This design was run with modified .lib files in place of the original ASAP7 PDK's. Gate delays, capacitances and power were changed (see the excerpt below), so these are not the results of the original ASAP7. The PDK's .lef, .gds and wire RC files are unchanged.

### config.mk
export PLATFORM = asap7
export DESIGN_NAME = ex_stage_flat
export DESIGN_NICKNAME = d
export VERILOG_FILES = /design/src/rtl/ex_stage_if.sv /design/src/rtl/ex_stage.sv /design/src/flat_wrapper.sv
export SDC_FILE = /design/constraint.sdc
export NUM_CORES = 1
export LEC_CHECK = 0
export ABC_CLOCK_PERIOD_IN_PS = 700
export BUFFER_PORTS_ARGS = -buffer_cell BUFx2_ASAP7_75t_R
export CORE_ASPECT_RATIO = 0.7
export CORE_MARGIN = 1
export CORE_UTILIZATION = 51
export CORNER = TC
export CTS_BUF_LIST = BUFx8_ASAP7_75t_R
export CTS_CLUSTER_SIZE = 28
export DETAILED_ROUTE_END_ITERATION = 12
export PLACE_DENSITY = 0.82
export SLEW_MARGIN = 10
export SYNTH_ARGS = -nofsm -noshare
export SYNTH_HDL_FRONTEND = slang
export SYNTH_SLANG_ARGS = --single-unit
export TC_NLDM_LIB_FILES = /design/modified/asap7sc7p5t_AO_RVT_TT_nldm_211120.lib /design/modified/asap7sc7p5t_INVBUF_RVT_TT_nldm_220122.lib /design/modified/asap7sc7p5t_OA_RVT_TT_nldm_211120.lib /design/modified/asap7sc7p5t_SIMPLE_RVT_TT_nldm_211120.lib /design/modified/asap7sc7p5t_SEQ_RVT_TT_nldm_220123.lib
### constraint.sdc
# times in ps, capacitances in fF
create_clock -name clk -period 700 [get_ports clk]
set_clock_uncertainty 20 [all_clocks]
set_input_delay 140 -clock clk [delete_from_list [all_inputs] [get_ports clk]]
set_output_delay 140 -clock clk [all_outputs]
set_load 1 [all_outputs]
### src/rtl/ex_stage_if.sv
// ex_stage_if: upstream handshake/payload, ALU drive/response and downstream handshake/payload of ex_stage.
// master = surrounding environment (producer, ALU, consumer); slave = the ex_stage itself.
interface ex_stage_if #(
    parameter int W  = 32,
    parameter int RW = 5
);
    logic          in_valid;
    logic          in_ready;
    logic [3:0]    in_op;
    logic [W-1:0]  in_a;
    logic [W-1:0]  in_b;
    logic [RW-1:0] in_rd;
    logic          in_we;
    logic          in_setf;
    logic          in_use_c;
    logic [RW-1:0] in_rs1;
    logic [RW-1:0] in_rs2;

    logic [W-1:0]  alu_a;
    logic [W-1:0]  alu_b;
    logic [3:0]    alu_op;
    logic          alu_cin;
    logic [W-1:0]  alu_result;
    logic          alu_z;
    logic          alu_c;
    logic          alu_v;
    logic          alu_n;

    logic          out_valid;
    logic          out_ready;
    logic [W-1:0]  out_result;
    logic [RW-1:0] out_rd;
    logic          out_we;
    logic [3:0]    flags;

    modport master (
        output in_valid, in_op, in_a, in_b, in_rd, in_we, in_setf, in_use_c, in_rs1, in_rs2,
        input  in_ready,
        input  alu_a, alu_b, alu_op, alu_cin,
        output alu_result, alu_z, alu_c, alu_v, alu_n,
        input  out_valid, out_result, out_rd, out_we, flags,
        output out_ready
    );

    modport slave (
        input  in_valid, in_op, in_a, in_b, in_rd, in_we, in_setf, in_use_c, in_rs1, in_rs2,
        output in_ready,
        output alu_a, alu_b, alu_op, alu_cin,
        input  alu_result, alu_z, alu_c, alu_v, alu_n,
        output out_valid, out_result, out_rd, out_we, flags,
        input  out_ready
    );
endinterface

### src/rtl/ex_stage.sv
// ex_stage: two-register execute stage (S1 operands, S2 result) wrapped around an external combinational ALU.
// Optional feature: define EX_STAGE_FWD_EN to bypass the S2 result onto the ALU operands on a source-index match.
module ex_stage #(
    parameter int W  = 32,
    parameter int RW = 5
) (
    input logic       clk,
    input logic       rst,
    ex_stage_if.slave bus
);

    localparam int FLAG_C = 1;

    logic          s1_valid_r;
    logic [3:0]    s1_op_r;
    logic [W-1:0]  s1_a_r;
    logic [W-1:0]  s1_b_r;
    logic [RW-1:0] s1_rd_r;
    logic          s1_we_r;
    logic          s1_setf_r;
    logic          s1_use_c_r;

    logic          s2_valid_r;
    logic [W-1:0]  s2_result_r;
    logic [RW-1:0] s2_rd_r;
    logic          s2_we_r;
    logic [3:0]    flags_r;

    logic          s2_free_s;
    logic          s1_adv_s;
    logic          in_ready_s;
    logic          in_acc_s;
    logic [W-1:0]  opa_s;
    logic [W-1:0]  opb_s;

    // Stage handshake; in_ready depends only on occupancy and out_ready, never on in_valid.
    always_comb begin
        s2_free_s  = !s2_valid_r || bus.out_ready;
        s1_adv_s   = s1_valid_r && s2_free_s;
        in_ready_s = !s1_valid_r || s1_adv_s;
        in_acc_s   = bus.in_valid && in_ready_s;
    end

`ifdef EX_STAGE_FWD_EN
    logic [RW-1:0] s1_rs1_r;
    logic [RW-1:0] s1_rs2_r;
    logic          fwd_ok_s;

    // Operand select: the producer sitting in S2 overrides a stale register value.
    always_comb begin
        fwd_ok_s = s2_valid_r && s2_we_r && (s2_rd_r != {RW{1'b0}});
        if (fwd_ok_s && (s1_rs1_r == s2_rd_r)) begin
            opa_s = s2_result_r;
        end else begin
            opa_s = s1_a_r;
        end
        if (fwd_ok_s && (s1_rs2_r == s2_rd_r)) begin
            opb_s = s2_result_r;
        end else begin
            opb_s = s1_b_r;
        end
    end

    // Source indices travel with the operands through S1.
    always_ff @(posedge clk or posedge rst) begin
        if (rst) begin
            s1_rs1_r <= {RW{1'b0}};
            s1_rs2_r <= {RW{1'b0}};
        end else if (in_acc_s) begin
            s1_rs1_r <= bus.in_rs1;
            s1_rs2_r <= bus.in_rs2;
        end
    end
`else
    logic unused_rs_s;
    assign unused_rs_s = ^{bus.in_rs1, bus.in_rs2};

    // Operands come straight from S1; source indices have no effect in this build.
    always_comb begin
        opa_s = s1_a_r;
        opb_s = s1_b_r;
    end
`endif

    // S1: operand register, refilled in the same cycle it advances.
    always_ff @(posedge clk or posedge rst) begin
        if (rst) begin
            s1_valid_r <= 1'b0;
            s1_op_r    <= 4'b0000;
            s1_a_r     <= {W{1'b0}};
            s1_b_r     <= {W{1'b0}};
            s1_rd_r    <= {RW{1'b0}};
            s1_we_r    <= 1'b0;
            s1_setf_r  <= 1'b0;
            s1_use_c_r <= 1'b0;
        end else if (in_acc_s) begin
            s1_valid_r <= 1'b1;
            s1_op_r    <= bus.in_op;
            s1_a_r     <= bus.in_a;
            s1_b_r     <= bus.in_b;
            s1_rd_r    <= bus.in_rd;
            s1_we_r    <= bus.in_we;
            s1_setf_r  <= bus.in_setf;
            s1_use_c_r <= bus.in_use_c;
        end else if (s1_adv_s) begin
            s1_valid_r <= 1'b0;
        end
    end

    // S2: result register, held while the consumer stalls.
    always_ff @(posedge clk or posedge rst) begin
        if (rst) begin
            s2_valid_r  <= 1'b0;
            s2_result_r <= {W{1'b0}};
            s2_rd_r     <= {RW{1'b0}};
            s2_we_r     <= 1'b0;
        end else if (s1_adv_s) begin
            s2_valid_r  <= 1'b1;
            s2_result_r <= bus.alu_result;
            s2_rd_r     <= s1_rd_r;
            s2_we_r     <= s1_we_r;
        end else if (s2_valid_r && bus.out_ready) begin
            s2_valid_r  <= 1'b0;
        end
    end

    // Flags commit when the setting op leaves S1, so the next op in S1 sees them.
    always_ff @(posedge clk or posedge rst) begin
        if (rst) begin
            flags_r <= 4'b0000;
        end else if (s1_adv_s && s1_setf_r) begin
            flags_r <= {bus.alu_n, bus.alu_z, bus.alu_c, bus.alu_v};
        end
    end

    assign bus.in_ready   = in_ready_s;
    assign bus.alu_a      = opa_s;
    assign bus.alu_b      = opb_s;
    assign bus.alu_op     = s1_op_r;
    assign bus.alu_cin    = s1_use_c_r & flags_r[FLAG_C];
    assign bus.out_valid  = s2_valid_r;
    assign bus.out_result = s2_result_r;
    assign bus.out_rd     = s2_rd_r;
    assign bus.out_we     = s2_we_r;
    assign bus.flags      = flags_r;

endmodule

### src/flat_wrapper.sv
// flat-port wrapper written by rule: the top's interface ports become plain ports
module ex_stage_flat 
#(
    parameter int W  = 32,
    parameter int RW = 5
)
  (clk, rst, bus_in_valid, bus_in_op, bus_in_a, bus_in_b, bus_in_rd, bus_in_we, bus_in_setf, bus_in_use_c, bus_in_rs1, bus_in_rs2, bus_in_ready, bus_alu_a, bus_alu_b, bus_alu_op, bus_alu_cin, bus_alu_result, bus_alu_z, bus_alu_c, bus_alu_v, bus_alu_n, bus_out_valid, bus_out_result, bus_out_rd, bus_out_we, bus_flags, bus_out_ready);
  ex_stage_if #(.W(W), .RW(RW)) bus_i ();
  input logic clk;
  input logic rst;
  input wire logic [$bits(bus_i.in_valid)-1:0] bus_in_valid;
  input wire logic [$bits(bus_i.in_op)-1:0] bus_in_op;
  input wire logic [$bits(bus_i.in_a)-1:0] bus_in_a;
  input wire logic [$bits(bus_i.in_b)-1:0] bus_in_b;
  input wire logic [$bits(bus_i.in_rd)-1:0] bus_in_rd;
  input wire logic [$bits(bus_i.in_we)-1:0] bus_in_we;
  input wire logic [$bits(bus_i.in_setf)-1:0] bus_in_setf;
  input wire logic [$bits(bus_i.in_use_c)-1:0] bus_in_use_c;
  input wire logic [$bits(bus_i.in_rs1)-1:0] bus_in_rs1;
  input wire logic [$bits(bus_i.in_rs2)-1:0] bus_in_rs2;
  output wire logic [$bits(bus_i.in_ready)-1:0] bus_in_ready;
  output wire logic [$bits(bus_i.alu_a)-1:0] bus_alu_a;
  output wire logic [$bits(bus_i.alu_b)-1:0] bus_alu_b;
  output wire logic [$bits(bus_i.alu_op)-1:0] bus_alu_op;
  output wire logic [$bits(bus_i.alu_cin)-1:0] bus_alu_cin;
  input wire logic [$bits(bus_i.alu_result)-1:0] bus_alu_result;
  input wire logic [$bits(bus_i.alu_z)-1:0] bus_alu_z;
  input wire logic [$bits(bus_i.alu_c)-1:0] bus_alu_c;
  input wire logic [$bits(bus_i.alu_v)-1:0] bus_alu_v;
  input wire logic [$bits(bus_i.alu_n)-1:0] bus_alu_n;
  output wire logic [$bits(bus_i.out_valid)-1:0] bus_out_valid;
  output wire logic [$bits(bus_i.out_result)-1:0] bus_out_result;
  output wire logic [$bits(bus_i.out_rd)-1:0] bus_out_rd;
  output wire logic [$bits(bus_i.out_we)-1:0] bus_out_we;
  output wire logic [$bits(bus_i.flags)-1:0] bus_flags;
  input wire logic [$bits(bus_i.out_ready)-1:0] bus_out_ready;
  assign bus_i.in_valid = bus_in_valid;
  assign bus_i.in_op = bus_in_op;
  assign bus_i.in_a = bus_in_a;
  assign bus_i.in_b = bus_in_b;
  assign bus_i.in_rd = bus_in_rd;
  assign bus_i.in_we = bus_in_we;
  assign bus_i.in_setf = bus_in_setf;
  assign bus_i.in_use_c = bus_in_use_c;
  assign bus_i.in_rs1 = bus_in_rs1;
  assign bus_i.in_rs2 = bus_in_rs2;
  assign bus_in_ready = bus_i.in_ready;
  assign bus_alu_a = bus_i.alu_a;
  assign bus_alu_b = bus_i.alu_b;
  assign bus_alu_op = bus_i.alu_op;
  assign bus_alu_cin = bus_i.alu_cin;
  assign bus_i.alu_result = bus_alu_result;
  assign bus_i.alu_z = bus_alu_z;
  assign bus_i.alu_c = bus_alu_c;
  assign bus_i.alu_v = bus_alu_v;
  assign bus_i.alu_n = bus_alu_n;
  assign bus_out_valid = bus_i.out_valid;
  assign bus_out_result = bus_i.out_result;
  assign bus_out_rd = bus_i.out_rd;
  assign bus_out_we = bus_i.out_we;
  assign bus_flags = bus_i.flags;
  assign bus_i.out_ready = bus_out_ready;
  ex_stage #(.W(W), .RW(RW)) u_core (.clk(clk), .rst(rst), .bus(bus_i));
endmodule
### asap7_excerpts/config.mk
# From asap7/config.mk (excerpt)
# The design's config.mk overrides what is set with ?=.
export DONT_USE_CELLS          = *x1p*_ASAP7* *xp*_ASAP7*
export DONT_USE_CELLS          += SDF* ICG*
export IO_PLACER_H             ?= M4
export IO_PLACER_V             ?= M5
export MIN_ROUTING_LAYER       ?= M2
export MIN_CLK_ROUTING_LAYER   ?= M4
export MAX_ROUTING_LAYER       ?= M7
### asap7_excerpts/tech.lef
# From asap7/lef/asap7_tech_1x_201209.lef (excerpt)
LAYER M2
  TYPE ROUTING ;
  DIRECTION HORIZONTAL ;
  WIDTH 0.018 ;
  PITCH 0.045 0.036 ;
END M2
LAYER M3
  TYPE ROUTING ;
  DIRECTION VERTICAL ;
  PITCH 0.036 ;
  WIDTH 0.018 ;
END M3
LAYER M4
  TYPE ROUTING ;
  DIRECTION HORIZONTAL ;
  PITCH 0.048 ;
  WIDTH 0.024 ;
END M4
LAYER M5
  TYPE ROUTING ;
  DIRECTION VERTICAL ;
  PITCH 0.048 ;
  WIDTH 0.024 ;
END M5
LAYER M6
  TYPE ROUTING ;
  DIRECTION HORIZONTAL ;
  PITCH 0.064 ;
  WIDTH 0.032 ;
END M6
LAYER M7
  TYPE ROUTING ;
  DIRECTION VERTICAL ;
  PITCH 0.064 ;
  WIDTH 0.032 ;
  TYPE ROUTING ;
  DIRECTION VERTICAL ;
END M7
# From asap7/lef/asap7sc7p5t_28_R_1x_220121a.lef (excerpt)
SITE asap7sc7p5t
  CLASS CORE ;
  SIZE 0.054 BY 0.270 ;
END asap7sc7p5t
### asap7_excerpts/setRC.tcl
# From asap7/setRC.tcl (excerpt)
# kohm/um and fF/um, for estimates until the routed wires are extracted.
set_layer_rc -layer M2 -resistance 4.62311E-02 -capacitance 1.84542E-01
set_layer_rc -layer M3 -resistance 3.63251E-02 -capacitance 1.53955E-01
set_layer_rc -layer M4 -resistance 2.03083E-02 -capacitance 1.89434E-01
set_layer_rc -layer M5 -resistance 1.93005E-02 -capacitance 1.71593E-01
set_layer_rc -layer M6 -resistance 1.18619E-02 -capacitance 1.76146E-01
set_layer_rc -layer M7 -resistance 1.25311E-02 -capacitance 1.47030E-01
set_wire_rc -signal -resistance 3.23151E-02 -capacitance 1.73323E-01
set_wire_rc -clock -resistance 5.13971E-02 -capacitance 1.44549E-01
### asap7_excerpts/modified/cells.lib
/* modified .lib (not the original values) */
/* An excerpt, not the whole library; the values are the modified ones that the flow read. It holds,
   for a selection of cell families, the type with the most instances after synthesis of run 1. It
   also covers part of the worst setup path after layout of run 1. Delay tables are given for some
   arcs of that path, cut to the rows and columns near its slews and loads. Further tables are
   examples, with their first few index points only. All files have the units and conditions of the
   first. Everything else is left out. */
/* /design/modified/asap7sc7p5t_AO_RVT_TT_nldm_211120.lib (modified) */
library (asap7sc7p5t_AO_RVT_TT_nldm_211120) {
  delay_model : table_lookup;
  capacitive_load_unit (1,ff);
  leakage_power_unit : "1pW";
  time_unit : "1ps";
  voltage_unit : "1V";
  nom_voltage : 0.7;
  lu_table_template (delay_template_7x7_x1) {
    variable_1 : input_net_transition;
    variable_2 : total_output_net_capacitance;
  }
  cell (AO21x1_ASAP7_75t_R) {
    area : 0.08748;
    leakage_power () {
      value : 124.973;
    }
    pin (Y) {
      direction : output;
      function : "(A1 * A2) + (B)";
      timing () {
        related_pin : "A1";
        timing_sense : positive_unate;
        timing_type : combinational;
        cell_rise (delay_template_7x7_x1) {
          index_1 ("5, 10");
          index_2 ("0.72, 1.44, 2.88");
          values ( \
            "16.3236, 19.5276, 25.3494", \
            "17.4083, 20.6107, 26.4272" \
          );
        }
      }
    }
    pin (A1) {
      direction : input;
      capacitance : 0.539344;
      rise_capacitance : 0.539344;
      fall_capacitance : 0.531055;
    }
    pin (A2) {
      direction : input;
      capacitance : 0.552919;
      rise_capacitance : 0.552919;
      fall_capacitance : 0.552522;
    }
    pin (B) {
      direction : input;
      capacitance : 0.553615;
      rise_capacitance : 0.547575;
      fall_capacitance : 0.553615;
    }
  }
}
/* /design/modified/asap7sc7p5t_INVBUF_RVT_TT_nldm_220122.lib (modified) */
library (asap7sc7p5t_INVBUF_RVT_TT_nldm_211120) {
  lu_table_template (delay_template_7x7_x1) {
    variable_1 : input_net_transition;
    variable_2 : total_output_net_capacitance;
  }
  cell (BUFx2_ASAP7_75t_R) {
    area : 0.0729;
    leakage_power () {
      value : 88.6769;
    }
    pin (Y) {
      direction : output;
      function : "A";
      timing () {
        related_pin : "A";
        timing_sense : positive_unate;
        timing_type : combinational;
        cell_fall (delay_template_7x7_x1) {
          index_1 ("5, 10, 20, 40");
          index_2 ("1.44, 2.88, 5.76, 11.52");
          values ( \
            "18.2843, 21.3025, 26.5127, 36.0941", \
            "19.9528, 22.9925, 28.2032, 37.7851", \
            "23.596, 26.5509, 31.6953, 41.3782", \
            "29.9686, 33.0874, 38.3186, 47.9392" \
          );
        }
      }
    }
    pin (A) {
      direction : input;
      capacitance : 0.523593;
      rise_capacitance : 0.523593;
      fall_capacitance : 0.523545;
    }
  }
  cell (INVx1_ASAP7_75t_R) {
    area : 0.04374;
    leakage_power () {
      value : 27.6258;
    }
    pin (Y) {
      direction : output;
      function : "!A";
      timing () {
        related_pin : "A";
        timing_sense : negative_unate;
        timing_type : combinational;
        cell_rise (delay_template_7x7_x1) {
          index_1 ("5, 10, 20");
          index_2 ("0.72, 1.44, 2.88");
          values ( \
            "8.15044, 11.6127, 18.3791", \
            "10.2652, 13.7068, 20.4292", \
            "13.68, 18.0169, 24.9742" \
          );
        }
      }
    }
    pin (A) {
      direction : input;
      capacitance : 0.564134;
      rise_capacitance : 0.564134;
      fall_capacitance : 0.563879;
    }
  }
}
/* /design/modified/asap7sc7p5t_OA_RVT_TT_nldm_211120.lib (modified) */
library (asap7sc7p5t_OA_RVT_TT_nldm_211120) {
  lu_table_template (delay_template_7x7_x1) {
    variable_1 : input_net_transition;
    variable_2 : total_output_net_capacitance;
  }
  power_lut_template (power_template_7x7_x1) {
    variable_1 : input_transition_time;
    variable_2 : total_output_net_capacitance;
  }
  cell (OA21x2_ASAP7_75t_R) {
    area : 0.10206;
    leakage_power () {
      value : 154.705;
    }
    pin (Y) {
      direction : output;
      function : "(A1 * B) + (A2 * B)";
      timing () {
        related_pin : "A1";
        timing_sense : positive_unate;
        timing_type : combinational;
        cell_rise (delay_template_7x7_x1) {
          index_1 ("5, 10, 20");
          index_2 ("1.44, 2.88");
          values ( \
            "17.459, 20.5115", \
            "18.7178, 21.7683", \
            "21.4578, 24.462" \
          );
        }
      }
      internal_power () {
        related_pin : "B";
        when : "(!A1 * A2)";
        rise_power (power_template_7x7_x1) {
          index_1 ("5, 10");
          index_2 ("1.44, 2.88, 5.76");
          values ( \
            "0.159618, 0.167331, 0.175157", \
            "0.156215, 0.163696, 0.171722" \
          );
        }
      }
    }
    pin (A1) {
      direction : input;
      capacitance : 0.515856;
      rise_capacitance : 0.508845;
      fall_capacitance : 0.515856;
    }
    pin (A2) {
      direction : input;
      capacitance : 0.543949;
      rise_capacitance : 0.543049;
      fall_capacitance : 0.543949;
    }
    pin (B) {
      direction : input;
      capacitance : 0.532568;
      rise_capacitance : 0.532568;
      fall_capacitance : 0.525553;
    }
  }
}
/* /design/modified/asap7sc7p5t_SIMPLE_RVT_TT_nldm_211120.lib (modified) */
library (asap7sc7p5t_SIMPLE_RVT_TT_nldm_211120) {
  lu_table_template (delay_template_7x7_x1) {
    variable_1 : input_net_transition;
    variable_2 : total_output_net_capacitance;
  }
  power_lut_template (power_template_7x7_x1) {
    variable_1 : input_transition_time;
    variable_2 : total_output_net_capacitance;
  }
  cell (AND2x2_ASAP7_75t_R) {
    area : 0.08748;
    leakage_power () {
      value : 112.34;
    }
    pin (Y) {
      direction : output;
      function : "(A * B)";
      timing () {
        related_pin : "A";
        timing_sense : positive_unate;
        timing_type : combinational;
        cell_rise (delay_template_7x7_x1) {
          index_1 ("5, 10");
          index_2 ("1.44, 2.88, 5.76");
          values ( \
            "24.9194, 29.5145, 37.4981", \
            "26.4728, 31.054, 39.0684" \
          );
        }
      }
    }
    pin (A) {
      direction : input;
      capacitance : 0.43016;
      rise_capacitance : 0.43016;
      fall_capacitance : 0.418392;
    }
    pin (B) {
      direction : input;
      capacitance : 0.468427;
      rise_capacitance : 0.468162;
      fall_capacitance : 0.468427;
    }
  }
  cell (NAND2x2_ASAP7_75t_R) {
    area : 0.1458;
    leakage_power () {
      value : 193.419;
    }
    pin (Y) {
      direction : output;
      function : "(!A) + (!B)";
      timing () {
        related_pin : "A";
        timing_sense : negative_unate;
        timing_type : combinational;
        cell_rise (delay_template_7x7_x1) {
          index_1 ("5, 10, 20");
          index_2 ("1.44, 2.88, 5.76");
          values ( \
            "12.885, 16.6801, 23.8244", \
            "15.0019, 18.7452, 26.1125", \
            "19.5576, 23.3625, 30.6699" \
          );
        }
      }
    }
    pin (A) {
      direction : input;
      capacitance : 1.97971;
      rise_capacitance : 1.97971;
      fall_capacitance : 1.90297;
    }
    pin (B) {
      direction : input;
      capacitance : 2.10071;
      rise_capacitance : 2.09928;
      fall_capacitance : 2.10071;
    }
  }
  cell (NOR2x1_ASAP7_75t_R) {
    area : 0.08748;
    leakage_power () {
      value : 62.3677;
    }
    pin (Y) {
      direction : output;
      function : "(!A * !B)";
      timing () {
        related_pin : "A";
        timing_sense : negative_unate;
        timing_type : combinational;
        cell_rise (delay_template_7x7_x1) {
          index_1 ("5, 10, 20");
          index_2 ("0.72, 1.44, 2.88");
          values ( \
            "11.4902, 14.9637, 21.8065", \
            "13.3517, 16.8526, 23.731", \
            "16.3073, 20.2029, 27.1182" \
          );
        }
      }
    }
    pin (A) {
      direction : input;
      capacitance : 1.3218;
      rise_capacitance : 1.27214;
      fall_capacitance : 1.3218;
    }
    pin (B) {
      direction : input;
      capacitance : 1.34268;
      rise_capacitance : 1.34268;
      fall_capacitance : 1.33942;
    }
  }
  cell (OR2x2_ASAP7_75t_R) {
    area : 0.08748;
    leakage_power () {
      value : 121.651;
    }
    pin (Y) {
      direction : output;
      function : "(A) + (B)";
      internal_power () {
        related_pin : "B";
        rise_power (power_template_7x7_x1) {
          index_1 ("5, 10, 20");
          index_2 ("1.44, 2.88, 5.76");
          values ( \
            "0.167793, 0.176349, 0.184331", \
            "0.163979, 0.172471, 0.180773", \
            "0.155783, 0.161851, 0.168072" \
          );
        }
      }
    }
    pin (A) {
      direction : input;
      capacitance : 0.46618;
      rise_capacitance : 0.455821;
      fall_capacitance : 0.46618;
    }
    pin (B) {
      direction : input;
      capacitance : 0.479103;
      rise_capacitance : 0.479103;
      fall_capacitance : 0.477994;
    }
  }
  cell (OR3x1_ASAP7_75t_R) {
    area : 0.08748;
    pin (Y) {
      direction : output;
      function : "(A) + (B) + (C)";
      timing () {
        related_pin : "C";
        timing_sense : positive_unate;
        timing_type : combinational;
        cell_fall (delay_template_7x7_x1) {
          index_1 ("10, 20, 40");
          index_2 ("1.44, 2.88");
          values ( \
            "42.472, 50.2073", \
            "45.1806, 52.8839", \
            "50.0209, 57.7775" \
          );
        }
      }
    }
    pin (A) {
      direction : input;
      capacitance : 0.544188;
      rise_capacitance : 0.544188;
      fall_capacitance : 0.542259;
    }
    pin (B) {
      direction : input;
      capacitance : 0.508817;
      rise_capacitance : 0.498404;
      fall_capacitance : 0.508817;
    }
    pin (C) {
      direction : input;
      capacitance : 0.50908;
      rise_capacitance : 0.497695;
      fall_capacitance : 0.50908;
    }
  }
  cell (TIEHIx1_ASAP7_75t_R) {
    area : 0.04374;
    leakage_power () {
      value : 0.929443;
    }
    pin (H) {
      direction : output;
      function : "1";
    }
  }
}
/* /design/modified/asap7sc7p5t_SEQ_RVT_TT_nldm_220123.lib (modified) */
library (asap7sc7p5t_SEQ_RVT_TT_nldm_220123) {
  lu_table_template (delay_template_7x7) {
    variable_1 : input_net_transition;
    variable_2 : total_output_net_capacitance;
  }
  power_lut_template (passive_power_template_7x1) {
    variable_1 : input_transition_time;
  }
  cell (DFFASRHQNx1_ASAP7_75t_R) {
    area : 0.37908;
    leakage_power () {
      value : 285.669;
    }
    pin (QN) {
      direction : output;
      function : "IQN";
      timing () {
        related_pin : "CLK";
        timing_sense : non_unate;
        timing_type : rising_edge;
        cell_rise (delay_template_7x7) {
          index_1 ("5, 10");
          index_2 ("0.72, 1.44, 2.88");
          values ( \
            "49.2346, 54.2137, 62.4015", \
            "50.8903, 55.8678, 64.0612" \
          );
        }
      }
    }
    pin (CLK) {
      direction : input;
      capacitance : 0.615656;
      rise_capacitance : 0.615656;
      fall_capacitance : 0.613258;
      internal_power () {
        when : "(!D * !RESETN * !SETN * !QN)";
        rise_power (passive_power_template_7x1) {
          index_1 ("5, 10, 20");
          values ( \
            "0.320417, 0.31693, 0.311074" \
          );
        }
      }
    }
    pin (D) {
      direction : input;
      capacitance : 0.747033;
      rise_capacitance : 0.747033;
      fall_capacitance : 0.743144;
    }
    pin (RESETN) {
      direction : input;
      capacitance : 0.983921;
      rise_capacitance : 0.983921;
      fall_capacitance : 0.980641;
    }
    pin (SETN) {
      direction : input;
      capacitance : 1.43567;
      rise_capacitance : 1.43273;
      fall_capacitance : 1.43567;
    }
    ff (IQN,IQNN) {
      clear : "!SETN";
      clocked_on : "CLK";
      next_state : "!D";
      preset : "!RESETN";
    }
  }
}
(results with the modified .lib)
-- Word-level counts from Yosys, hierarchy flattened
Cells that the tools add are included.
- bits in registers: 120
- logic and storage cells: 28
- output and inout port bits: 113
- input bits: 126
- mux-type cells: 4
- bitwise logic cells: 1
- reductions and logical operators: 10
- operators by type and width (kind ; count):
    logical AND 1 bit ; 4
    two-way mux 1 bit ; 4
    nonzero test 2 bit ; 2
    zero test 1 bit ; 2
    logical OR 1 bit ; 2
    AND 1 bit ; 1

-- Depth between registers and ports, before layout
Gate-level depths: netlist of run 1.
- depth after elaboration: 6
- depth in mapped cells: 7
- depth with buffers taken out: 3

-- Worst setup path before layout of run 1
No wires, ideal clock.
- path kind: input to output
- start point: input bus_out_ready
- end point: output bus_in_ready
- arrival time: 199.2 ps
- slack: 340.8 ps
- cell stages on the path: 2
- cells stage by stage: OR3x1 -> BUFx6f
- cells in the longest elaborated chain, start to end: 3
- ends and longest elaborated chain (what ; RTL line ; RTL):
    start, declared ; flat_wrapper.sv:36 ; input wire logic [$bits(bus_i.out_ready)-1:0] bus_out_ready;
    logical OR 1 bit ; ex_stage.sv:38 ; s2_free_s = !s2_valid_r || bus.out_ready;
    logical AND 1 bit ; ex_stage.sv:39 ; s1_adv_s = s1_valid_r && s2_free_s;
    logical OR 1 bit ; ex_stage.sv:40 ; in_ready_s = !s1_valid_r || s1_adv_s;
    end, declared ; flat_wrapper.sv:21 ; output wire logic [$bits(bus_i.in_ready)-1:0] bus_in_ready;
Every way passes these cells.

-- Worst setup path in the final report of run 1
Same ends and word-level chain as after synthesis.

-- Cells and area after synthesis of run 1, for the excerpt's cell types
- cells by type (library cell ; count ; area (µm²)):
    INVx1 ; 121 ; 5.293
    DFFASRHQNx1 ; 120 ; 45.490
    OA21x2 ; 118 ; 12.043
    OR2x2 ; 77 ; 6.736
    OR3x1 ; 39 ; 3.412
    BUFx2 ; 23 ; 1.677
    NOR2x1 ; 2 ; 0.175
    NAND2x2 ; 1 ; 0.146
    AND2x2 ; 1 ; 0.087
    AO21x1 ; 1 ; 0.087
    TIEHIx1 ; 1 ; 0.044
    types not in the excerpt (5) ; 14 ; 1.822
    total ; 518 ; 77.012

-- Slew, load and delay along the final worst setup path of run 1
With extracted wires. A load is pins plus wire; the timer also models wire resistance, so a delay can differ from the table's value at that load.
- path kind: input to output
- arrival at the input port: 140.0 ps
- arcs (library cell ; arc ; transitions ; input wire delay (ps) ; input slew (ps) ; output load (fF) ; arc delay (ps) ; arrival at the output (ps)):
    BUFx2 ; A -> Y ; fall -> fall ; 0.1 ; 0.3 ; 3.63 ; 21.0 ; 161.0
    OR3x1 ; C -> Y ; fall -> fall ; 0.2 ; 17.2 ; 2.74 ; 51.3 ; 212.5
    BUFx2 ; A -> Y ; fall -> fall ; 0.1 ; 34.4 ; 1.46 ; 28.2 ; 240.8
- arrival time: 241.0 ps
- data required time: 540.0 ps
- slack: 299.0 ps

(results with the modified .lib)
==> results of run 1 <==
kinds of logic (layout without fill, tap and decap cells):
kind of cell | count (synthesis) | count (layout)
buffers and inverters | 151 | 385
and+or+nand+nor | 126 | 126
AOI/OAI and AO/OA | 120 | 120
other | 1 | 120
DFF | 120 | 120
registers in the layout (all words and copies together) (netlist names):
name                   flops
u_core.bus.alu_a          32
u_core.bus.alu_b          32
u_core.bus.alu_op          4
u_core.bus.flags           4
u_core.bus.out_rd          5
u_core.bus.out_result     32
u_core.bus.out_valid       1
u_core.bus.out_we          1
u_core.s1_rd_r             5
u_core.s1_setf_r           1
u_core.s1_use_c_r          1
u_core.s1_valid_r          1
u_core.s1_we_r             1
cells in the final DEF (no fill, tap or decap):
master	Yosys	final
INVx1	121	120
INVx2	0	2
BUFx8	0	17
INVx6	0	3
NOR2x1	2	2
AO21x1	1	1
AND3x1	1	1
INVx3	0	5
OR2x2	77	77
NAND2x1	1	1
BUFx2	23	228
OA21x2	118	118
OA31x2	1	1
OR4x1	4	4
CKINVDCx5p33	0	1
BUFx6f	7	1
INVx4	0	1
OR3x1	39	39
NAND2x2	1	1
TIEHIx1	1	120
INVx5	0	4
DFFASRHQNx1	120	120
BUFx3	0	3
AND2x2	1	1
stage by stage:
step                      hold slack (ps)  total power, mW  setup WS [ps]  instance area, sq um  cells
after floorplan                     50.48           0.3807          23.00                 82.22    637
after global placement              47.97           0.4349          256.1                 98.75    913
after detailed placement            48.06           0.4373          253.3                 98.75    913
after CTS                           47.84           0.6480          298.7                 103.3    945
after global routing                50.00           0.6641          297.6                 103.3    945
final                               48.06           0.6454          299.0                 103.3    945
area by class of cell:
cell class,instances,area share
Multi-Input combinational cell,246,0.2274
Sequential cell,120,0.4404
Tap cell,74,0.02089
Tie cell,120,0.05082
Clock buffer,17,0.02880
Inverter,121,0.05167
Timing Repair Buffer,232,0.1649
Clock inverter,15,0.01510
layer usage:
layer  GRT usage  up-vias  part of all wire  wire length, microns
M7             0        -                 0                     0
M6             0        0                 0                     0
M5       0.04691        2             0.068                   119
M4       0.06286      139              0.17                   297
M3        0.1857      487              0.42                   740
M2        0.2329     3013              0.34                   589
M1             -     2142                 -                     -
power by group through the flow:
stage	Combinational (mW)	Sequential, mW	Clock, mW
after global placement	0.159	0.276	0
after detailed placement	0.161	0.276	0
after global routing	0.170	0.272	0.222
after floorplan	0.104	0.277	0
final	0.162	0.271	0.213
after CTS	0.162	0.271	0.215
critical path, delay by kind of cell:
| family | cells | cell delay [ps] |
|---|---|---|
| AND/OR/NAND/NOR | 1 | 51 |
| buffers and inverters | 2 | 49 |
final timing paths:
kind	from	to	slack [ps]	depth (start not counted)
max in group asynchronous	rst	u_core.bus.out_result[22]	401	3
hold / removal	u_core.bus.out_result[26]	u_core.bus.out_result[26]	48	2
setup / recovery	bus_out_ready	bus_in_ready	299	3
hold reg to reg	u_core.bus.out_result[26]	u_core.bus.out_result[26]	48	2
min in group asynchronous	rst	u_core.bus.alu_a[29]	110	2
setup reg to reg	u_core.s1_valid_r	u_core.bus.alu_a[24]	317	4
==> reports/metrics.yaml, run 1 <==
clkSinkCount: 120
totalNegativeSetupSlack_ps: 0
dieArea_sq_um: 204.9
dp_hpwl_microns: 1278
path_clk_slew_ps: 17
postRouteAntennaNets: 0
p_leak_nw: 57.35
drv_cap: 0
slew_headroom: 0.2869
syn_inst: 518
postLayoutCoreUtil: 0.7065
critical-path-slowest-cell: "OR3x1"
worstPathRequired_ps: 540
gp_congestion: 0.5418
first_iter_violations: 136
regArea_sq_um: 45.49
synth_area_leaders: "DFFASRHQNx1, OA21x2, OR2x2"
crit_top_cell: "BUFx2"
viasPerCell: 6.120
grt_max_degree: 77
clockBufferDepth: 2
synth_area_sq_um: 77.01
endpoint_kind: "output pin"
port_buffers: 228
synth_compound_area_frac: 0.1604
drive_gt1_frac: 0.5316
powerDensity_nw_per_um2: 6249
dr.pass1.iters: 3
ys_ff_latch: 120
ys.flop_type: "DFFASRHQNx1"
cellInternalPower_mw: 0.4627
cts_setup_buffers: 0
synthToLayoutAreaGrowth_pct: 34.12
startpoint_type: "primary input"
grt_pass1_wl_microns: 2760
grt.overflow.total: 0
critPathKind: "primary input to output pin"
vdd.ir_drop.worst_mv: 2.399
grt_pass1_vias: 5573
clkPwrFrac: 0.330
syn_avg_cell_area_sq_um: 0.1487
die_x_microns: 16.69
htreeDepth: 4
io_pins: 239
yosys.area_share.adder: 0
share_seq_of_total_power: 0.420
critPathMaxStageDelay_ps: 51
yosysTopAreaCell: "DFFASRHQNx1"
gr-usage-all-layers: 0.1055
synthArstFlopShare: 1.000
setup_viol: 0
max_clock_freq_mhz: 2494
min_period_ps: 401.0
drv_slew: 0
yosysMostFrequentCell: "INVx1"
die_h_microns: 12.28
min_path_type: "flip-flop to flip-flop"
crit_fanout: 4
initial_utilization: 0.5268
cts_root_buf: "BUFx8"
rsz0062_at_grt: "false"
tightest_slew_ps: 228.2
synth-seq-area-share: 0.5907
cts_hold_buffers: 0
yosysUniqueCellTypes: 16
hold_viol_final: 0
fillers: 796
vias: 5783
antenna_cells: 0
p_comb_frac: 0.250
final_net_count: 984
cts_tree: "built"
cts_made_buffers: 17
clk_latency_ps: 62
ys_warn_count: 1
status: "finished, final reports clean"
arrival_ps: 241
fp.coreArea_sq_um: 146.2
synth_comb_area_leader: "compound AO/OA/AOI/OAI gates"
synth.top_cell.area_share: 0.5907
wire_per_inst_microns: 1.849
p_sw_mw: 0.1826
rows: 37
cts_resized: 0
multi_input_area_sq_um: 23.49
synthSimpleGateAreaFrac: 0.1446
finalWirelength_microns: 1747
synthXorXnorAreaFrac: 0
crit_path_cell_trace: "BUFx2, OR3x1, BUFx2"
min_period_over_period: 0.5728
ys_top_cells_by_count: "INVx1, DFFASRHQNx1, OA21x2"
switching_share: 0.2830
drc: 0
No activity file was read; power rests on OpenSTA's default activity.
==> run 2: changes to the inputs <==
--- a/config.mk
+++ b/config.mk
@@ -5,16 +5,17 @@
 export SDC_FILE = /design/constraint.sdc
 export NUM_CORES = 1
 export LEC_CHECK = 0
-export ABC_CLOCK_PERIOD_IN_PS = 700
+export ABC_AREA = 1
+export ABC_CLOCK_PERIOD_IN_PS = 390
 export BUFFER_PORTS_ARGS = -buffer_cell BUFx2_ASAP7_75t_R
 export CORE_ASPECT_RATIO = 0.7
 export CORE_MARGIN = 1
-export CORE_UTILIZATION = 51
+export CORE_UTILIZATION = 52
 export CORNER = TC
 export CTS_BUF_LIST = BUFx8_ASAP7_75t_R
 export CTS_CLUSTER_SIZE = 28
 export DETAILED_ROUTE_END_ITERATION = 12
-export PLACE_DENSITY = 0.82
+export PLACE_DENSITY = 0.83
 export SLEW_MARGIN = 10
 export SYNTH_ARGS = -nofsm -noshare
 export SYNTH_HDL_FRONTEND = slang
==> constraint.sdc (replaced) <==
# times in ps, capacitances in fF
create_clock -name clk -period 390 [get_ports clk]
set_clock_uncertainty 20 [all_clocks]
set_input_delay 78 -clock clk [delete_from_list [all_inputs] [get_ports clk]]
set_output_delay 78 -clock clk [all_outputs]
set_load 1 [all_outputs]
(results with the modified .lib)
==> run 2 against run 1 <==
Effect of this change: register-to-register slack worse by 230 ps; utilization is 1.0 points higher; total power up 77%; flip-flop and latch count is the same; area after synthesis increased by 2.9%; sequential share of layout area fell by 0.80 points; critical endpoint is now u_core.bus.out_result[22].
==> reports/metrics.yaml, run 2 <==
status: "finished, final reports clean"
synthArstFlopShare: 1.000
synth_area_leaders: "DFFASRHQNx1, OAI21x1, NAND2x1"
hold_viol_final: 0
dr_wl_m3_microns: 748
whs_endpoint: "u_core.bus.out_valid"
m4WireLength_microns: 224
arrival_ps: 322
tightest_slew_ps: 130.1
rsz0062_at_grt: "false"
place_inst: 911
yosysMostFrequentCell: "DFFASRHQNx1"
die_h_microns: 12.33
powerDensity_nw_per_um2: 10880
postRouteAntennaNets: 0
final_net_count: 982
gr-usage-all-layers: 0.09838
clkSinkCount: 120
yosysTopAreaCell: "DFFASRHQNx1"
drive_gt1_frac: 0.3203
yosys.area_share.adder: 0
ys_warn_count: 1
endpoint_kind: "flip-flop"
startpoint_type: "flip-flop"
cts_hold_buffers: 0
synthSimpleGateAreaFrac: 0.1329
totalNegativeSetupSlack_ps: 0
viasPerCell: 5.876
synth_comb_area_leader: "compound AO/OA/AOI/OAI gates"
min_path_type: "primary input to flip-flop"
cts_resized: 0
drc: 0
cts_tree: "built"
synth_compound_area_frac: 0.1852
critPathKind: "flip-flop to flip-flop"
drv_slew: 0
synth_area_sq_um: 79.21
synth.top_cell.area_share: 0.5743
hold_path_depth: 2
grt.busiest_layer: "M2"
rows: 37
r2r-start: "u_core.s1_valid_r"
ff2ff_path_depth: 5
syn_avg_cell_area_sq_um: 0.1553
dr.pass1.iters: 3
grt_max_degree: 69
cts_setup_buffers: 0
ys_top_cells_by_count: "DFFASRHQNx1, INVx1, OAI21x1"
cts_made_buffers: 17
synth-seq-area-share: 0.5743
grtUsagem3: 0.1857
min_from: "bus_out_ready"
min_period_over_period: 0.7764
htreeDepth: 4
io_pins: 239
reg2reg_setup_slack_ps: 87
clk_latency_ps: 61
multi_input_area_sq_um: 25.19
grt_pass1_vias: 5438
layout_commonest_cell: "BUFx2"
vdd.ir_drop.worst_mv: 3.741
synthToLayoutAreaGrowth_pct: 32.80
synthXorXnorAreaFrac: 0
p_leak_nw: 54.73
timing.rr.end: "u_core.bus.out_result[22]"
cts_root_buf: "BUFx8"
syn_inst: 510
dieArea_sq_um: 206.5
ys.flop_type: "DFFASRHQNx1"
antenna_cells: 0
max_clock_freq_mhz: 3302
drv_cap: 0
crit_fanout: 68
vias: 5535
layout_setup_ws_ps: 87.19
wire_per_inst_microns: 1.720
ys_ff_latch: 120
setup_viol: 0
use_m4: 0.06385
initial_utilization: 0.5398
mostFrequentLayoutCells: "BUFx2, INVx1, DFFASRHQNx1, TIEHIx1, OAI21x1"
use_m2: 0.1967
place_ws_ps: 81.67
grt_pass1_wl_microns: 2596
wirelength_m2_microns: 526
gp_congestion: 0.5503
first_iter_violations: 129
path_clk_slew_ps: 15
finalWirelength_microns: 1620
clockBufferDepth: 2
min_period_ps: 302.8
port_buffers: 228
die_x_microns: 16.75
fillers: 752
fp.coreArea_sq_um: 146.7
yosysUniqueCellTypes: 16
dp_hpwl_microns: 1294
regArea_sq_um: 45.49
final_cell_count_no_fill: 942
worstPathRequired_ps: 409
slew_headroom: 0.5936
grt.overflow.total: 0
## run 2: cell count changes after synthesis, sizes merged, moves of 2 or more
| cell | change |
|---|---|
| INV | -2 |
| OR3 | -38 |
| OAI21 | +117 |
| BUF | -3 |
| OR2 | -77 |
| OR4 | -4 |
| NAND2 | +113 |
| OA21 | -111 |
## run 2: layout make-up
type / instances / area share
clock inverters: 14 / 0.009979
well taps: 74 / 0.02051
repair buffers: 235 / 0.1694
flip-flops and latches: 120 / 0.4324
multi-input cells: 243 / 0.2395
tie cells: 120 / 0.04990
clock buffers: 17 / 0.02827
inverters: 119 / 0.05003
## run 2: cell families (layout without fill, tap and decap cells)
group / Yosys count / after routing
other: 1 / 120
AO/OA/AOI/OAI: 126 / 126
flip-flops: 120 / 120
buffers and inverters: 146 / 385
AND/OR/NAND/NOR: 117 / 117
## run 2: metal layers
metal,up-vias,share of wire
M1,2093,-
M2,2894,0.32
M3,399,0.46
M4,149,0.14
M5,0,0.075
M6,0,0
M7,-,0
## run 2: worst max-delay path, cell delays in order (launching register included)
cell         delay, ps
DFFASRHQNx1         71
INVx1               25
OA21x2              39
BUFx10              47
NAND2x1             30
OAI21x1             12
## run 2: power breakdown
group          total [mW]  leakage, nW  internal [mW]  switching (mW)
clock               0.365         3.25          0.198           0.168
combinational       0.276         30.9          0.130           0.146
sequential          0.503         20.6          0.458          0.0453
## run 2: worst max path at each step
| stage | start | to | depth (start not counted) |
|---|---|---|---|
| final | u_core.s1_valid_r | u_core.bus.out_result[22] | 5 |
| after global routing | u_core.s1_valid_r | u_core.bus.out_result[22] | 5 |
| after CTS | u_core.bus.out_valid | bus_in_ready | 2 |
| after detailed placement | bus_out_ready | u_core.bus.alu_a[13] | 5 |
| after global placement | bus_out_ready | u_core.bus.alu_a[13] | 5 |
| after floorplan | rst | u_core.bus.alu_a[0] | 1 |
## run 2: per-stage QoR
step	util	power (mW)	hold WS, ps	area (sq um)
after floorplan	-	0.6769	30.74	84.43
after global placement	0.6895	0.7838	31.84	101.2
after detailed placement	0.6895	0.7899	32.39	101.2
after CTS	0.7169	1.151	9.587	105.2
after global routing	0.7169	1.181	7.707	105.2
final	0.7169	1.145	11.69	105.2
==> run 3: changes to the inputs <==
--- a/config.mk
+++ b/config.mk
@@ -5,17 +5,17 @@
 export SDC_FILE = /design/constraint.sdc
 export NUM_CORES = 1
 export LEC_CHECK = 0
-export ABC_AREA = 1
-export ABC_CLOCK_PERIOD_IN_PS = 390
+export ABC_AREA = 0
+export ABC_CLOCK_PERIOD_IN_PS = 280
 export BUFFER_PORTS_ARGS = -buffer_cell BUFx2_ASAP7_75t_R
 export CORE_ASPECT_RATIO = 0.7
 export CORE_MARGIN = 1
-export CORE_UTILIZATION = 52
+export CORE_UTILIZATION = 51
 export CORNER = TC
 export CTS_BUF_LIST = BUFx8_ASAP7_75t_R
 export CTS_CLUSTER_SIZE = 28
 export DETAILED_ROUTE_END_ITERATION = 12
-export PLACE_DENSITY = 0.83
+export PLACE_DENSITY = 0.82
 export SLEW_MARGIN = 10
 export SYNTH_ARGS = -nofsm -noshare
 export SYNTH_HDL_FRONTEND = slang
==> constraint.sdc (replaced) <==
# times in ps, capacitances in fF
create_clock -name clk -period 280 [get_ports clk]
set_clock_uncertainty 20 [all_clocks]
set_input_delay 56 -clock clk [delete_from_list [all_inputs] [get_ports clk]]
set_output_delay 56 -clock clk [all_outputs]
set_load 1 [all_outputs]
(results with the modified .lib)
==> run 3 against run 2 <==
Effect of this change: die area is 0.75% lower; design area is 4.5% higher; non-clock buffer count is 88 higher; worst hold slack worse by 2.0 ps; flip-flop and latch count stayed put; wire length is 16% higher; largest power group unchanged.
==> reports/metrics.yaml, run 3 (synthesis results as in run 1) <==
status: "finished, final reports clean"
r2r-start: "u_core.s1_valid_r"
powerDensity_nw_per_um2: 14800
die_x_microns: 16.69
dr.pass1.iters: 3
place_ws_ps: 10.97
gr-usage-all-layers: 0.1143
crit_fanout: 46
path_clk_slew_ps: 17
worstSetupEndpoint: "u_core.s1_we_r"
drive_gt1_frac: 0.5723
htreeDepth: 4
min_path_type: "primary input to flip-flop"
crit_path_cell_trace: "BUFx3, OA31x2, BUFx6f, OR2x2, OA21x2"
initial_utilization: 0.5268
max_clock_freq_mhz: 3636
endpoint_kind: "flip-flop"
clockBufferDepth: 2
port_buffers: 228
ff2ff_path_depth: 5
grt_pass1_wl_microns: 2997
setup_viol: 0
vdd.ir_drop.worst_mv: 5.425
synthToLayoutAreaGrowth_pct: 42.81
min_period_ps: 275.1
reg2reg_setup_slack_ps: 5
layout_setup_ws_ps: 4.944
io_pins: 239
vias: 6258
regArea_sq_um: 45.49
cts_root_buf: "BUFx8"
cp.depth: 5
grt_pass1_vias: 6193
mostFrequentLayoutCells: "BUFx2, INVx1, DFFASRHQNx1, TIEHIx1, OA21x2"
wire_per_inst_microns: 1.820
min_period_over_period: 0.9823
totalNegativeSetupSlack_ps: 0
p_total_mw: 1.627
cp_top_family: "flip-flops"
critPathMaxStageDelay_ps: 62
fp.coreArea_sq_um: 146.2
clkSinkCount: 120
hold_viol_final: 0
clk_latency_ps: 61
worstPathRequired_ps: 304
critical-path-slowest-cell: "DFFASRHQNx1"
layout_commonest_cell: "BUFx2"
die_h_microns: 12.28
first_iter_violations: 60
arrival_ps: 299
dp_hpwl_microns: 1332
final_cell_count_no_fill: 1035
drv_slew: 0
multi_input_area_sq_um: 23.49
gp_congestion: 0.5582
rows: 37
finalWirelength_microns: 1884
grt_max_degree: 47
timing.rr.end: "u_core.s1_we_r"
drv_cap: 0
rsz0062_at_grt: "true"
worstSetupStartpoint: "u_core.s1_valid_r"
postRouteAntennaNets: 0
dieArea_sq_um: 204.9
antenna_cells: 0
fillers: 691
final_net_count: 1075
critPathKind: "flip-flop to flip-flop"
path_buf_inv: 2
tightest_slew_ps: 86.98
slew_headroom: 0.7282
drc: 0
p_leak_nw: 61.93
place_inst: 925
cts_made_buffers: 17
viasPerCell: 6.046
startpoint_type: "flip-flop"
cts_tree: "built"
grt.overflow.total: 0
-- run 3: changes by cell type in the layout (fill, tap and decap cells not counted), sizes merged, moves of 2 or more --
cell   delta
OR3      +38
OA21    +111
OR2      +77
INV       +2
OAI21   -117
OR4       +4
BUF      +88
NAND2   -113
-- run 3: layer usage --
layer | up-vias | track usage | routed length, microns
M1 | 2323 | - | -
M2 | 3251 | 0.2434 | 626
M3 | 530 | 0.2226 | 885
M4 | 154 | 0.05260 | 250
M5 | 0 | 0.04812 | 122
M6 | 0 | 0 | 0
M7 | - | 0 | 0
-- run 3: metrics by stage --
step / utilization / area [sq um] / hold slack (ps)
global placement: 0.6852 / 100.2 / 47.80
detailed placement: 0.6852 / 100.2 / 48.18
floorplan: - / 82.25 / 42.09
global route: 0.7523 / 110.0 / 5.336
CTS: 0.7522 / 110.0 / 8.221
finish: 0.7523 / 110.0 / 9.681
-- run 3: cell type report --
class,count,area share
Sequential cell,120,0.4136
Clock buffer,17,0.02704
Clock inverter,14,0.009545
Timing Repair Buffer,323,0.2202
Inverter,121,0.04865
Multi-Input combinational cell,246,0.2136
Tie cell,120,0.04773
Tap cell,74,0.01962
-- run 3: where the power goes --
part	internal (mW)	total, mW	switching [mW]
Combinational	0.246	0.439	0.193
Clock	0.276	0.511	0.235
Sequential	0.654	0.677	0.0229
-- run 3: worst min-delay path, stage by stage --
cell,delay (ps)
BUFx2,14
BUFx2,17
OA21x2,19
-- run 3: worst min-delay path by stage --
stage                                          from                   endpoint  slack (ps)  cells after the start
after global routing                   bus_in_op[3]       u_core.bus.alu_op[3]           5                      3
after CTS                              bus_in_op[2]       u_core.bus.alu_op[2]           8                      3
after detailed placement   u_core.bus.out_result[8]   u_core.bus.out_result[8]          48                      2
after global placement    u_core.bus.out_result[24]  u_core.bus.out_result[24]          48                      2
after floorplan                        bus_in_valid          u_core.s1_valid_r          42                      1
final                                  bus_in_op[1]       u_core.bus.alu_op[1]          10                      3
-- run 3: repair_timing --
action | 4_1_cts | 5_1_grt
hold buffers | 78 | 0
setup buffers | 1 | 0
endpoints found under the hold margin | 101 | 0
gates resized for setup | 0 | 1
pin swaps | 1 | 1
setup endpoints to repair | 1 | 1
gates cloned | 0 | 0
